==> src/rtl/laser_pkg.sv <==
// Shared constants and state encoding for the LASER coverage-count engine.
package laser_pkg;

  localparam int COORD_W = 4;
  localparam int NUM_TGT = 40;
  localparam int RADIUS  = 4;
  localparam int R_SQ    = RADIUS * RADIUS;
  localparam int ADDR_W  = 6;
  localparam int SUM_W   = 2 * COORD_W + 1;

  localparam logic [ADDR_W-1:0] LAST_ADDR = ADDR_W'(NUM_TGT - 1);

  typedef enum logic {
    IDLE = 1'b0,
    SCAN = 1'b1
  } state_t;

endpackage

==> src/rtl/laser_in_circle.sv <==
// Combinational test: is point (px,py) within RADIUS of centre (cx,cy), boundary included.
module laser_in_circle
  import laser_pkg::*;
(
  input  logic [COORD_W-1:0] i_px,
  input  logic [COORD_W-1:0] i_py,
  input  logic [COORD_W-1:0] i_cx,
  input  logic [COORD_W-1:0] i_cy,
  output logic               o_inside
);

  logic [COORD_W-1:0]   w_dx;
  logic [COORD_W-1:0]   w_dy;
  logic [2*COORD_W-1:0] w_dx_ext;
  logic [2*COORD_W-1:0] w_dy_ext;
  logic [2*COORD_W-1:0] w_sq_x;
  logic [2*COORD_W-1:0] w_sq_y;
  logic [SUM_W-1:0]     w_sum;

  // Subtract the smaller from the larger so the difference never wraps.
  assign w_dx = (i_px >= i_cx) ? (i_px - i_cx) : (i_cx - i_px);
  assign w_dy = (i_py >= i_cy) ? (i_py - i_cy) : (i_cy - i_py);

  assign w_dx_ext = {{COORD_W{1'b0}}, w_dx};
  assign w_dy_ext = {{COORD_W{1'b0}}, w_dy};
  assign w_sq_x   = w_dx_ext * w_dx_ext;
  assign w_sq_y   = w_dy_ext * w_dy_ext;
  assign w_sum    = {1'b0, w_sq_x} + {1'b0, w_sq_y};

  assign o_inside = (w_sum <= SUM_W'(R_SQ));

endmodule

==> src/rtl/laser_cover_count.sv <==
// Scans the stored target list once per start and counts targets inside the candidate
// circle, optionally skipping those inside an excluded circle.
//
// state | meaning
// IDLE  | waiting for start, tgt_addr held at 0
// SCAN  | one target per cycle, result published on the last address
module laser_cover_count
  import laser_pkg::*;
(
  input  logic               CLK,
  input  logic               RST,
  input  logic               start,
  input  logic [COORD_W-1:0] cand_x,
  input  logic [COORD_W-1:0] cand_y,
  input  logic               excl_en,
  input  logic [COORD_W-1:0] excl_x,
  input  logic [COORD_W-1:0] excl_y,
  output logic [ADDR_W-1:0]  tgt_addr,
  input  logic [COORD_W-1:0] tgt_x,
  input  logic [COORD_W-1:0] tgt_y,
  output logic               busy,
  output logic [ADDR_W-1:0]  count,
  output logic               valid
);

  state_t             r_state;
  state_t             w_state_nxt;
  logic [ADDR_W-1:0]  r_addr;
  logic [ADDR_W-1:0]  r_acc;
  logic [ADDR_W-1:0]  r_count;
  logic               r_valid;
  logic [COORD_W-1:0] r_cand_x;
  logic [COORD_W-1:0] r_cand_y;
  logic               r_excl_en;
  logic [COORD_W-1:0] r_excl_x;
  logic [COORD_W-1:0] r_excl_y;

  logic w_in_cand;
  logic w_in_excl;
  logic w_hit;
  logic w_busy;
  logic w_accept;
  logic w_last;

  laser_in_circle u_cand (
    .i_px     (tgt_x),
    .i_py     (tgt_y),
    .i_cx     (r_cand_x),
    .i_cy     (r_cand_y),
    .o_inside (w_in_cand)
  );

  laser_in_circle u_excl (
    .i_px     (tgt_x),
    .i_py     (tgt_y),
    .i_cx     (r_excl_x),
    .i_cy     (r_excl_y),
    .o_inside (w_in_excl)
  );

  always_ff @(posedge CLK) begin
    if (RST) r_state <= IDLE;
    else     r_state <= w_state_nxt;
  end

  always_comb begin
    w_state_nxt = r_state;
    case (r_state)
      IDLE:    if (start)  w_state_nxt = SCAN;
      SCAN:    if (w_last) w_state_nxt = IDLE;
      default: w_state_nxt = IDLE;
    endcase
  end

  always_comb begin
    w_busy   = (r_state == SCAN);
    w_accept = (r_state == IDLE) && start;
    w_last   = (r_state == SCAN) && (r_addr == LAST_ADDR);
    w_hit    = w_in_cand & ~(r_excl_en & w_in_excl);
  end

  always_ff @(posedge CLK) begin
    if (RST) begin
      r_addr    <= '0;
      r_acc     <= '0;
      r_count   <= '0;
      r_valid   <= 1'b0;
      r_cand_x  <= '0;
      r_cand_y  <= '0;
      r_excl_en <= 1'b0;
      r_excl_x  <= '0;
      r_excl_y  <= '0;
    end else begin
      r_valid <= 1'b0;
      if (w_accept) begin
        r_cand_x  <= cand_x;
        r_cand_y  <= cand_y;
        r_excl_en <= excl_en;
        r_excl_x  <= excl_x;
        r_excl_y  <= excl_y;
        r_addr    <= '0;
        r_acc     <= '0;
      end else if (w_last) begin
        // The last target's hit is folded in directly rather than via the accumulator.
        r_count <= r_acc + {{(ADDR_W-1){1'b0}}, w_hit};
        r_valid <= 1'b1;
        r_addr  <= '0;
      end else if (w_busy) begin
        r_acc  <= r_acc + {{(ADDR_W-1){1'b0}}, w_hit};
        r_addr <= r_addr + 1'b1;
      end
    end
  end

  assign tgt_addr = r_addr;
  assign busy     = w_busy;
  assign count    = r_count;
  assign valid    = r_valid;

endmodule

==> config.mk <==
export PLATFORM = asap7
export DESIGN_NAME = laser_cover_count
export DESIGN_NICKNAME = d
export VERILOG_FILES = /design/src/rtl/laser_pkg.sv /design/src/rtl/laser_in_circle.sv /design/src/rtl/laser_cover_count.sv
export SDC_FILE = /design/constraint.sdc
export NUM_CORES = 1
export LEC_CHECK = 0
export ABC_AREA = 1
export BUFFER_PORTS_ARGS = -buffer_cell BUFx2_ASAP7_75t_R
export CAP_MARGIN = 0
export CORE_MARGIN = 1
export CORE_UTILIZATION = 50
export CORNER = TC
export DETAILED_ROUTE_END_ITERATION = 10
export PLACE_DENSITY = 0.73
export SLEW_MARGIN = 20
export SYNTH_ARGS = -nofsm -noshare
export SYNTH_HDL_FRONTEND = slang
export SYNTH_SLANG_ARGS = --single-unit
==> constraint.sdc <==
# times in ps, capacitances in fF
create_clock -name CLK -period 1060 [get_ports CLK]
set_input_delay 106 -clock CLK [delete_from_list [all_inputs] [get_ports CLK]]
set_output_delay 106 -clock CLK [all_outputs]
set_load 1 [all_outputs]
==> results.py, run 1 <==
metrics = {
    "sta": {
        "fin_crit_sh": 0.825,
        "slew_headroom": 0.467,
        "fin_tns_setup_ps": 0,
        "layout_setup_ws_ps": 186,
        "period_needed_ps": 874,
        "rsz0062_at_grt": "false",
        "fmaxAchievable_mhz": 1140,
        "final-max-slew-violation-count": 0,
        "holdWs_ps": 59.5,
        "finClkSkew_ps": 3.43,
        "tightest_slew_ps": 170,
        "hold_viol": 0,
        "setup_viol": 0,
    },
    "grt": {
        "groute.usage.overall": 0.0814,
        "grt_first_pass_wirelength_mm": 1.81,
        "grt_pass1_vias": 4235,
        "overflow": 0,
        "grt_max_degree": 20,
    },
    "synth": {
        "ys.flop_type": "DFFHQNx1",
        "yosys-top-cells-count": "INVx1, NAND2x1, NOR2x1",
        "syn_area_um2": 61.0,
        "synth_seq_cells": 37,
        "synth.most_common_cell": "INVx1",
        "synth.area.top_cells": "DFFHQNx1, AOI21x1, NAND2x1",
        "avgSynthCellArea_um2": 0.110,
        "synth_cells": 553,
        "synth-seq-area-share": 0.177,
        "syn-num-nets": 599,
        "synth_top_area_share": 0.177,
        "yosysUniqueCellTypes": 34,
        "synthArstFlopShare": 0,
        "synth_top_area_cell": "DFFHQNx1",
        "ys.warnings.count": 1,
    },
    "floorplan": {
        "pin_count": 42,
        "fp.dieH_um": 13.0,
        "rows": 40,
        "design.core.area_um2": 119,
        "die_w_um": 13.0,
        "die_area_um2": 170,
        "start_util": 0.513,
    },
    "finish": {
        "final_util": 0.561,
        "syn_to_final_growth_pct": 9.39,
        "drive_above_1_share": 0.249,
        "nets": 639,
        "n_antenna_cell": 0,
        "nFillCells": 655,
    },
    "critical_path": {
        "worstReg2RegEnd": "count[5]$_SDFFE_PP0P_",
        "critPathKind": "primary input to flip-flop",
        "path_delay_family": "adder cells",
        "cp_max_fo": 5,
        "rrSetupSlack_ps": 186,
        "endpoint_kind": "flip-flop",
        "start_kind": "primary input",
        "cp_data_arrival_time_ps": 920,
        "r2r_cells": 22,
        "slowest_stage": "FAx1",
        "critical_path_buf_inv_count": 5,
        "r2r_start": "r_cand_x[2]$_SDFFE_PP0P_",
        "cp.required_ps": 1105,
        "cp-startpoint": "tgt_y[0]",
        "cp_slowest_stage_delay_ps": 85,
    },
    "routing": {
        "remaining_drc_errors": 0,
        "routedWlPerCell_um": 1.54,
        "viasPerCell": 6.34,
        "routed_wl_mm": 1.04,
        "drt_iter0_drc": 40,
        "dr.pass1.iters": 4,
        "vias": 4271,
        "ant_nets": 0,
    },
    "pwr": {
        "seqPwrFrac": 0.156,
        "ir_drop_uv": 2060,
        "p_leak_nw": 50.2,
        "p_comb_frac": 0.743,
        "fin_total_pwr_mw": 0.301,
        "switching_share": 0.511,
        "p_int_mw": 0.147,
        "p_per_area_nw_per_um2": 4510,
        "clkPwrFrac": 0.102,
        "p_switching_mw": 0.154,
    },
    "cts": {
        "tritoncts": "done",
        "cts_resized": 0,
        "cts_buffer_depth": 2,
        "clk_pin_slew_ps": 25,
        "clock_latency_ps": 59,
        "cts_setup_buffers": 0,
        "clockRootBuffer": "BUFx4",
        "numClockSinks": 37,
        "ctsHoldBuffers": 0,
        "cts_made_buffers": 5,
        "htree_num_levels": 2,
    },
    "flow_run": {
        "drv_cap": 0,
    },
    "placed_design": {
        "port_buffers": 41,
        "gp_congestion": 0.581,
        "dp_slack_ps": 120,
        "hpwl_um": 875,
    },
    "min_path": {
        "hold_end": "r_excl_y[0]$_SDFFE_PP0P_",
        "hold_depth": 1,
        "hold_start": "r_excl_y[0]$_SDFFE_PP0P_",
        "hold_class": "flip-flop to flip-flop",
    },
    "status": {
        "status": "complete, no violations",
    },
}
## sequential cells by signal (all words and copies together), names as in the netlist
| register | cells |
|---|---|
| r_cand_x | 4 |
| r_excl_y | 4 |
| r_cand_y | 4 |
| tgt_addr | 6 |
| valid | 1 |
| r_excl_x | 4 |
| r_acc | 6 |
| count | 6 |
| busy | 1 |
| r_excl_en | 1 |
## metal layers
layer  wire length [um]  GRT usage  up-vias
M2                  404      0.176     2306
M6                    0          0        0
M5                   21     0.0221        0
M3                  518      0.170      178
M4                   90     0.0271       24
M7                    0          0        -
M1                    -          -     1763
## worst reg2reg max path, stage delays in order, from the launching register on
cell and delay (ps):
DFFHQNx1 83, XNOR2x1 39, NOR2x1 24, AOI21x1 39, AOI21x1 23, XOR2x2 52
NOR2x1 33, FAx1 82, OAI22x1 36, FAx1 46, INVx1 18, FAx1 85
XOR2x2 52, AOI21x1 18, FAx1 61, AOI21x1 24, OAI21x1 16, AOI21x1 22
NAND3x2 16, NOR3x2 25, NAND3x1 23, XNOR2x1 31, AOI21x1 15
## worst max-delay path by stage
stage	end	slack (ps)	cells after the start
2_1_floorplan	count[5]$_SDFFE_PP0P_	204	23
3_3_place_gp	r_acc[5]$_SDFFE_PP0P_	148	27
3_5_place_dp	r_acc[5]$_SDFFE_PP0P_	120	27
4_1_cts	count[5]$_SDFFE_PP0P_	187	26
5_1_grt	count[4]$_SDFFE_PP0P_	137	27
6_report	count[5]$_SDFFE_PP0P_	186	27
## layout make-up
cell class | count | area (um2) | share of cell area
clock buffers | 6 | 0.714 | 0.0107
inverters | 116 | 5.10 | 0.0765
flip-flops and latches | 37 | 10.8 | 0.162
multi-input cells | 390 | 44.3 | 0.664
repair buffers | 43 | 3.28 | 0.0492
well taps | 80 | 2.33 | 0.0350
clock inverters | 2 | 0.204 | 0.00306
## kinds of logic after synthesis
kind of cell	Yosys count	synth area share
XOR/XNOR	31	0.0829
AND/OR/NAND/NOR	184	0.297
flip-flops	37	0.177
buffers and inverters	126	0.0968
AO/OA/AOI/OAI	157	0.287
adder cells (fa/ha/maj)	18	0.0602
## power groups by stage
stage	clock network [mW]	registers [mW]	logic [mW]
floorplan	0	0.0481	0.208
global placement	0	0.0485	0.221
detailed placement	0	0.0486	0.224
CTS	0.0313	0.0469	0.225
global route	0.0326	0.0471	0.236
finish	0.0306	0.0469	0.224
## metrics by stage
stage                     instances  cell area (um2)
after floorplan                 553             61.0
after global placement          664             65.5
after detailed placement        666             65.8
after CTS                       674             66.7
after global routing            674             66.7
final                           674             66.7
## layout by cell type (no fill, tap or decap), drive strengths merged
| cell | netlist | layout |
|---|---|---|
| OR4 | 1 | 1 |
| AOI211 | 2 | 2 |
| XOR2 | 22 | 22 |
| OAI22 | 2 | 2 |
| AOI221 | 1 | 1 |
| OR5 | 1 | 1 |
| INV | 116 | 118 |
| OA211 | 9 | 9 |
| OAI21 | 39 | 39 |
| AND2 | 29 | 29 |
| OR3 | 2 | 2 |
| FA | 18 | 18 |
| BUF | 10 | 49 |
| AND3 | 8 | 8 |
| AO21 | 28 | 28 |
| NOR3 | 5 | 5 |
| NAND3 | 9 | 9 |
| AOI21 | 57 | 57 |
| OA21 | 19 | 19 |
| NOR2 | 64 | 64 |
| XNOR2 | 9 | 9 |
| NAND2 | 62 | 62 |
| OR2 | 3 | 3 |
| DFFHQN | 37 | 37 |
No activity file was read; power rests on OpenSTA's default activity.
==> run 2: changes to the inputs <==
==> constraint.sdc (replaced) <==
# times in ps, capacitances in fF
create_clock -name CLK -period 840 [get_ports CLK]
set_input_delay 84 -clock CLK [delete_from_list [all_inputs] [get_ports CLK]]
set_output_delay 84 -clock CLK [all_outputs]
set_load 1 [all_outputs]
==> results.py, run 2 (synthesis results as in run 1) <==
metrics = {
    "critical_path": {
        "rrSetupSlack_ps": 40,
        "path_delay_family": "adder cells",
        "cp_slowest_stage_delay_ps": 73,
        "start_kind": "flip-flop",
        "r2r_cells": 25,
        "cp_max_fo": 4,
        "cp-startpoint": "r_cand_x[3]$_SDFFE_PP0P_",
        "r2r_start": "r_cand_x[3]$_SDFFE_PP0P_",
        "slowest_stage": "DFFHQNx2",
        "critical_path_buf_inv_count": 3,
        "cp_data_arrival_time_ps": 845,
        "cp.required_ps": 885,
        "worstReg2RegEnd": "count[5]$_SDFFE_PP0P_",
        "crit_path_end": "count[5]$_SDFFE_PP0P_",
        "critPathKind": "flip-flop to flip-flop",
        "path_depth": 25,
        "endpoint_kind": "flip-flop",
    },
    "routing": {
        "routed_wl_mm": 1.07,
        "vias": 4429,
        "dr.pass1.iters": 4,
        "drt_iter0_drc": 46,
        "wl_m4_um": 117,
        "m3_length_um": 539,
        "highest_layer": "M5",
        "wl_m2_um": 403,
        "remaining_drc_errors": 0,
        "ant_nets": 0,
        "viasPerCell": 6.23,
        "routedWlPerCell_um": 1.51,
    },
    "placed_design": {
        "dp_slack_ps": -31.9,
        "hpwl_um": 906,
        "gp_congestion": 0.586,
        "dp.cells": 690,
        "port_buffers": 41,
    },
    "grt": {
        "grt_first_pass_wirelength_mm": 1.85,
        "grt_max_degree": 20,
        "grt_pass1_vias": 4364,
        "overflow": 0,
        "groute.usage.overall": 0.0827,
    },
    "pwr": {
        "fin_total_pwr_mw": 0.396,
        "ir_drop_uv": 3260,
        "p_leak_nw": 55.4,
        "p_per_area_nw_per_um2": 5660,
    },
    "cts": {
        "cts_buffer_depth": 2,
        "numClockSinks": 37,
        "clk_pin_slew_ps": 23,
        "clockRootBuffer": "BUFx4",
        "tritoncts": "done",
        "cts_made_buffers": 5,
        "htree_num_levels": 2,
        "clock_latency_ps": 57,
    },
    "finish": {
        "n_antenna_cell": 0,
        "nFillCells": 663,
        "syn_to_final_growth_pct": 14.8,
        "layout_common_cells": "INVx1, NAND2x1, NOR2x1, AOI21x1, BUFx2",
        "final_util": 0.589,
        "drive_above_1_share": 0.298,
        "layout_commonest_cell": "INVx1",
        "final_cells": 711,
        "nets": 677,
    },
    "sta": {
        "hold_viol": 0,
        "fin_crit_sh": 0.952,
        "holdWs_ps": 46.4,
        "slew_headroom": 0.479,
        "finClkSkew_ps": 3.30,
        "period_needed_ps": 800,
        "tightest_slew_ps": 167,
        "layout_setup_ws_ps": 39.9,
        "setup_viol": 0,
        "fmaxAchievable_mhz": 1250,
        "final-max-slew-violation-count": 0,
    },
    "floorplan": {
        "rows": 40,
        "design.core.area_um2": 119,
        "start_util": 0.513,
        "fp.dieH_um": 13.0,
        "pin_count": 42,
        "die_area_um2": 170,
        "die_w_um": 13.0,
    },
    "status": {
        "status": "complete, no violations",
    },
    "min_path": {
        "hold_class": "primary input to flip-flop",
        "hold_start": "cand_x[1]",
    },
    "flow_run": {
        "drv_cap": 0,
    },
}
[run 2: cell types whose count changed in the layout (fill, tap and decap cells not counted), moves of 2 or more]
cell / previous run / this run
DFFHQNx1: 37 / 35
INVx5: 2 / 0
BUFx6f: 2 / 4
BUFx3: 0 / 36
DFFHQNx2: 0 / 2
[run 2: metal layers]
layer	global-route usage	vias up
M2	0.182	2388
M6	0	0
M7	0	-
M5	0.0140	0
M3	0.173	183
M4	0.0319	17
M1	-	1841
[run 2: repair_timing]
| item | in CTS | in global routing |
|---|---|---|
| resized for setup | 0 | 3 |
| hold endpoints to repair | 0 | 0 |
| endpoints found under the setup margin | 0 | 12 |
| hold buffers | 0 | 0 |
| setup buffers | 0 | 14 |
[run 2: worst min path at each step]
stage / to / cells past startpoint / slack [ps]
floorplan: r_excl_y[0]$_SDFFE_PP0P_ / 1 / 56
global placement: r_excl_y[0]$_SDFFE_PP0P_ / 1 / 60
detailed placement: r_excl_y[0]$_SDFFE_PP0P_ / 1 / 61
CTS: r_cand_x[1]$_SDFFE_PP0P_ / 3 / 44
global route: r_cand_x[1]$_SDFFE_PP0P_ / 3 / 43
finish: r_cand_x[1]$_SDFFE_PP0P_ / 3 / 46
[run 2: worst min-delay path, delay by kind of cell]
| family | cells | cell delay (ps) |
|---|---|---|
| AOI/OAI and AO/OA | 2 | 20 |
| buffers and inverters | 1 | 16 |
[run 2: cell type report]
class | count | area [um2] | area share
sequential | 37 | 10.8 | 0.154
inverter | 116 | 5.10 | 0.0729
timing repair buffer | 81 | 6.72 | 0.0960
multi-input combinational | 390 | 44.4 | 0.633
clock buffer | 7 | 0.700 | 0.00999
tap | 80 | 2.33 | 0.0333
[run 2: stage by stage]
| stage | setup TNS, ps | cell area, um2 |
|---|---|---|
| after floorplan | 0 | 61.0 |
| after detailed placement | -317 | 67.9 |
| final | 0 | 70.0 |
| after global placement | -199 | 67.6 |
| after CTS | 0 | 68.6 |
| after global routing | -14.5 | 70.0 |
[run 2: where the power goes]
group	switching (mW)	internal [mW]	total, mW
clock	0.0181	0.0141	0.0322
sequential	0.00325	0.0555	0.0588
combinational	0.175	0.131	0.306
==> run 3: changes to the inputs <==
--- a/config.mk
+++ b/config.mk
@@ -5,15 +5,15 @@
 export SDC_FILE = /design/constraint.sdc
 export NUM_CORES = 1
 export LEC_CHECK = 0
-export ABC_AREA = 1
 export BUFFER_PORTS_ARGS = -buffer_cell BUFx2_ASAP7_75t_R
 export CAP_MARGIN = 0
+export CELL_PAD_IN_SITES_DETAIL_PLACEMENT = 1
+export CELL_PAD_IN_SITES_GLOBAL_PLACEMENT = 2
 export CORE_MARGIN = 1
-export CORE_UTILIZATION = 50
+export CORE_UTILIZATION = 40
 export CORNER = TC
 export DETAILED_ROUTE_END_ITERATION = 10
-export PLACE_DENSITY = 0.73
-export SLEW_MARGIN = 20
+export PLACE_DENSITY = 0.85
 export SYNTH_ARGS = -nofsm -noshare
 export SYNTH_HDL_FRONTEND = slang
 export SYNTH_SLANG_ARGS = --single-unit
==> results.py, run 3 <==
metrics = {
    "status": {
        "status": "finished, violations left",
        "failed_checks": "setup timing",
    },
    "placed_design": {
        "port_buffers": 41,
        "dp.cells": 777,
        "hpwl_mm": 1.31,
        "gp_congestion": 0.567,
    },
    "pwr": {
        "fin_total_pwr_mw": 0.438,
        "ir_drop_uv": 1990,
        "p_per_area_nw_per_um2": 5270,
        "p_leak_nw": 72.0,
    },
    "synth": {
        "syn_area_um2": 70.4,
        "avgSynthCellArea_um2": 0.121,
        "synth.most_common_cell": "INVx1",
        "yosysUniqueCellTypes": 50,
        "synth.area.top_cells": "DFFHQNx1, FAx1, OA211x2",
        "syn-num-nets": 628,
        "synthArstFlopShare": 0,
        "yosys-top-cells-count": "INVx1, NAND2x1, DFFHQNx1",
        "ys.warnings.count": 1,
        "synth_top_area_cell": "DFFHQNx1",
        "ys.flop_type": "DFFHQNx1",
        "synth_top_area_share": 0.153,
        "synth-seq-area-share": 0.153,
        "synth_cells": 582,
        "synth_seq_cells": 37,
    },
    "routing": {
        "remaining_drc_errors": 0,
        "viasPerCell": 7.15,
        "ant_nets": 0,
        "routed_wl_mm": 1.55,
        "routedWlPerCell_um": 1.95,
        "drt_iter0_drc": 148,
        "dr.pass1.iters": 4,
        "vias": 5668,
    },
    "sta": {
        "hold_viol": 0,
        "tightest_slew_ps": 154,
        "slew_headroom": 0.519,
        "rsz0062_at_grt": "true",
        "fmaxAchievable_mhz": 1170,
        "final-max-slew-violation-count": 0,
        "finClkSkew_ps": 2.78,
        "fin_crit_sh": 1.02,
        "setup_viol": 12,
        "fin_tns_setup_ps": -112,
        "layout_setup_ws_ps": -16.2,
        "period_needed_ps": 856,
    },
    "min_path": {
        "hold_class": "primary input to flip-flop",
    },
    "cts": {
        "cts_buffer_depth": 2,
        "ctsHoldBuffers": 0,
        "clockRootBuffer": "BUFx4",
        "clk_pin_slew_ps": 23,
        "tritoncts": "done",
        "cts_made_buffers": 5,
        "clock_latency_ps": 56,
        "numClockSinks": 37,
        "htree_num_levels": 2,
    },
    "critical_path": {
        "cp.required_ps": 885,
        "cp_data_arrival_time_ps": 901,
        "critPathKind": "flip-flop to flip-flop",
        "cp_max_fo": 5,
        "endpoint_kind": "flip-flop",
        "start_kind": "flip-flop",
    },
    "floorplan": {
        "die_area_um2": 233,
        "pin_count": 42,
        "rows": 48,
        "start_util": 0.410,
        "die_w_um": 15.3,
        "design.core.area_um2": 171,
        "fp.dieH_um": 15.3,
    },
    "finish": {
        "nets": 743,
        "n_antenna_cell": 0,
        "syn_to_final_growth_pct": 17.9,
        "drive_above_1_share": 0.472,
        "final_cells": 793,
        "layout_commonest_cell": "BUFx3",
        "layout_common_cells": "BUFx3, INVx1, BUFx2, NAND2x1, DFFHQNx1",
    },
    "grt": {
        "grt_pass1_vias": 5497,
        "grt_first_pass_wirelength_mm": 2.58,
        "groute.usage.overall": 0.0825,
        "grt_max_degree": 40,
        "overflow": 0,
    },
    "flow_run": {
        "drv_cap": 0,
    },
}
[run 3: per-layer routing]
| metal | up-vias | global-route usage | wire length, um |
|---|---|---|---|
| M1 | 2274 | - | - |
| M2 | 3210 | 0.185 | 613 |
| M3 | 172 | 0.184 | 832 |
| M4 | 12 | 0.0201 | 92 |
| M5 | 0 | 0.00608 | 9 |
| M6 | 0 | 0 | 0 |
| M7 | - | 0 | 0 |
[run 3: worst max-delay path, cell delays in order (launching register included)]
cell and delay (ps):
DFFHQNx1 58, OR2x6 32, FAx1 26, INVx1 23
MAJx3 36, OA211x2 36, OR3x2 36, AND3x1 21
FAx1 58, XNOR2x2 46, FAx1 38, INVx1 19
FAx1 56, OR2x2 32, AO31x2 21, AO21x1 24
MAJx2 30, FAx1 56, INVx1 17, AND4x1 30
AND4x1 37, AND3x1 32, BUFx3 28, AO31x2 23
AND3x1 25
[run 3: what timing repair did]
item / CTS / global route
setup buffers: 5 / 4
gates cloned: 0 / 0
endpoints found under the setup margin: 12 / 12
gates resized for setup: 1 / 0
pin swaps: 15 / 4
[run 3: power by group]
| group | leakage (nW) | internal (mW) | switching (mW) |
|---|---|---|---|
| Sequential | 8.24 | 0.0550 | 0.00376 |
| Combinational | 62.8 | 0.177 | 0.168 |
| Clock | 0.981 | 0.0163 | 0.0181 |
[run 3: metrics by stage]
step	hold slack, ps	area, um2	utilization	worst slack, ps
final	57.0	83.0	0.484	-16.2
after floorplan	65.1	70.6	-	-129
after global placement	68.1	81.4	0.474	-52.0
after detailed placement	69.3	81.4	0.474	-75.6
after global routing	54.0	83.0	0.484	-45.8
after CTS	56.1	82.6	0.482	-15.7
[run 3: path summary, 6_finish.rpt]
kind                         endpoint  slack (ps)  depth (start not counted)                      from
min reg2reg     count[1]$_SDFFE_PP0P_          69                          2     count[1]$_SDFFE_PP0P_
min          r_cand_x[3]$_SDFFE_PP0P_          57                          2                 cand_x[3]
max             r_acc[1]$_SDFFE_PP0P_         -16                         24  r_cand_y[0]$_SDFFE_PP0P_
max reg2reg     r_acc[1]$_SDFFE_PP0P_         -16                         24  r_cand_y[0]$_SDFFE_PP0P_
[run 3: cells by family after synthesis]
group,share of synthesized area
XOR/XNOR,0.0798
flip-flops,0.153
adder cells (fa/ha/maj),0.0692
buffers and inverters,0.0860
AO/OA/AOI/OAI,0.316
AND/OR/NAND/NOR,0.296
[run 3: area by class of cell]
| type | count | area [um2] |
|---|---|---|
| Inverter | 61 | 2.67 |
| Clock inverter | 1 | 0.0729 |
| Fill cell | 1213 | 88.5 |
| Timing Repair Buffer | 142 | 12.3 |
| Clock buffer | 6 | 0.714 |
| Tap cell | 96 | 2.80 |
| Sequential cell | 37 | 10.8 |
| Multi-Input combinational cell | 450 | 53.6 |
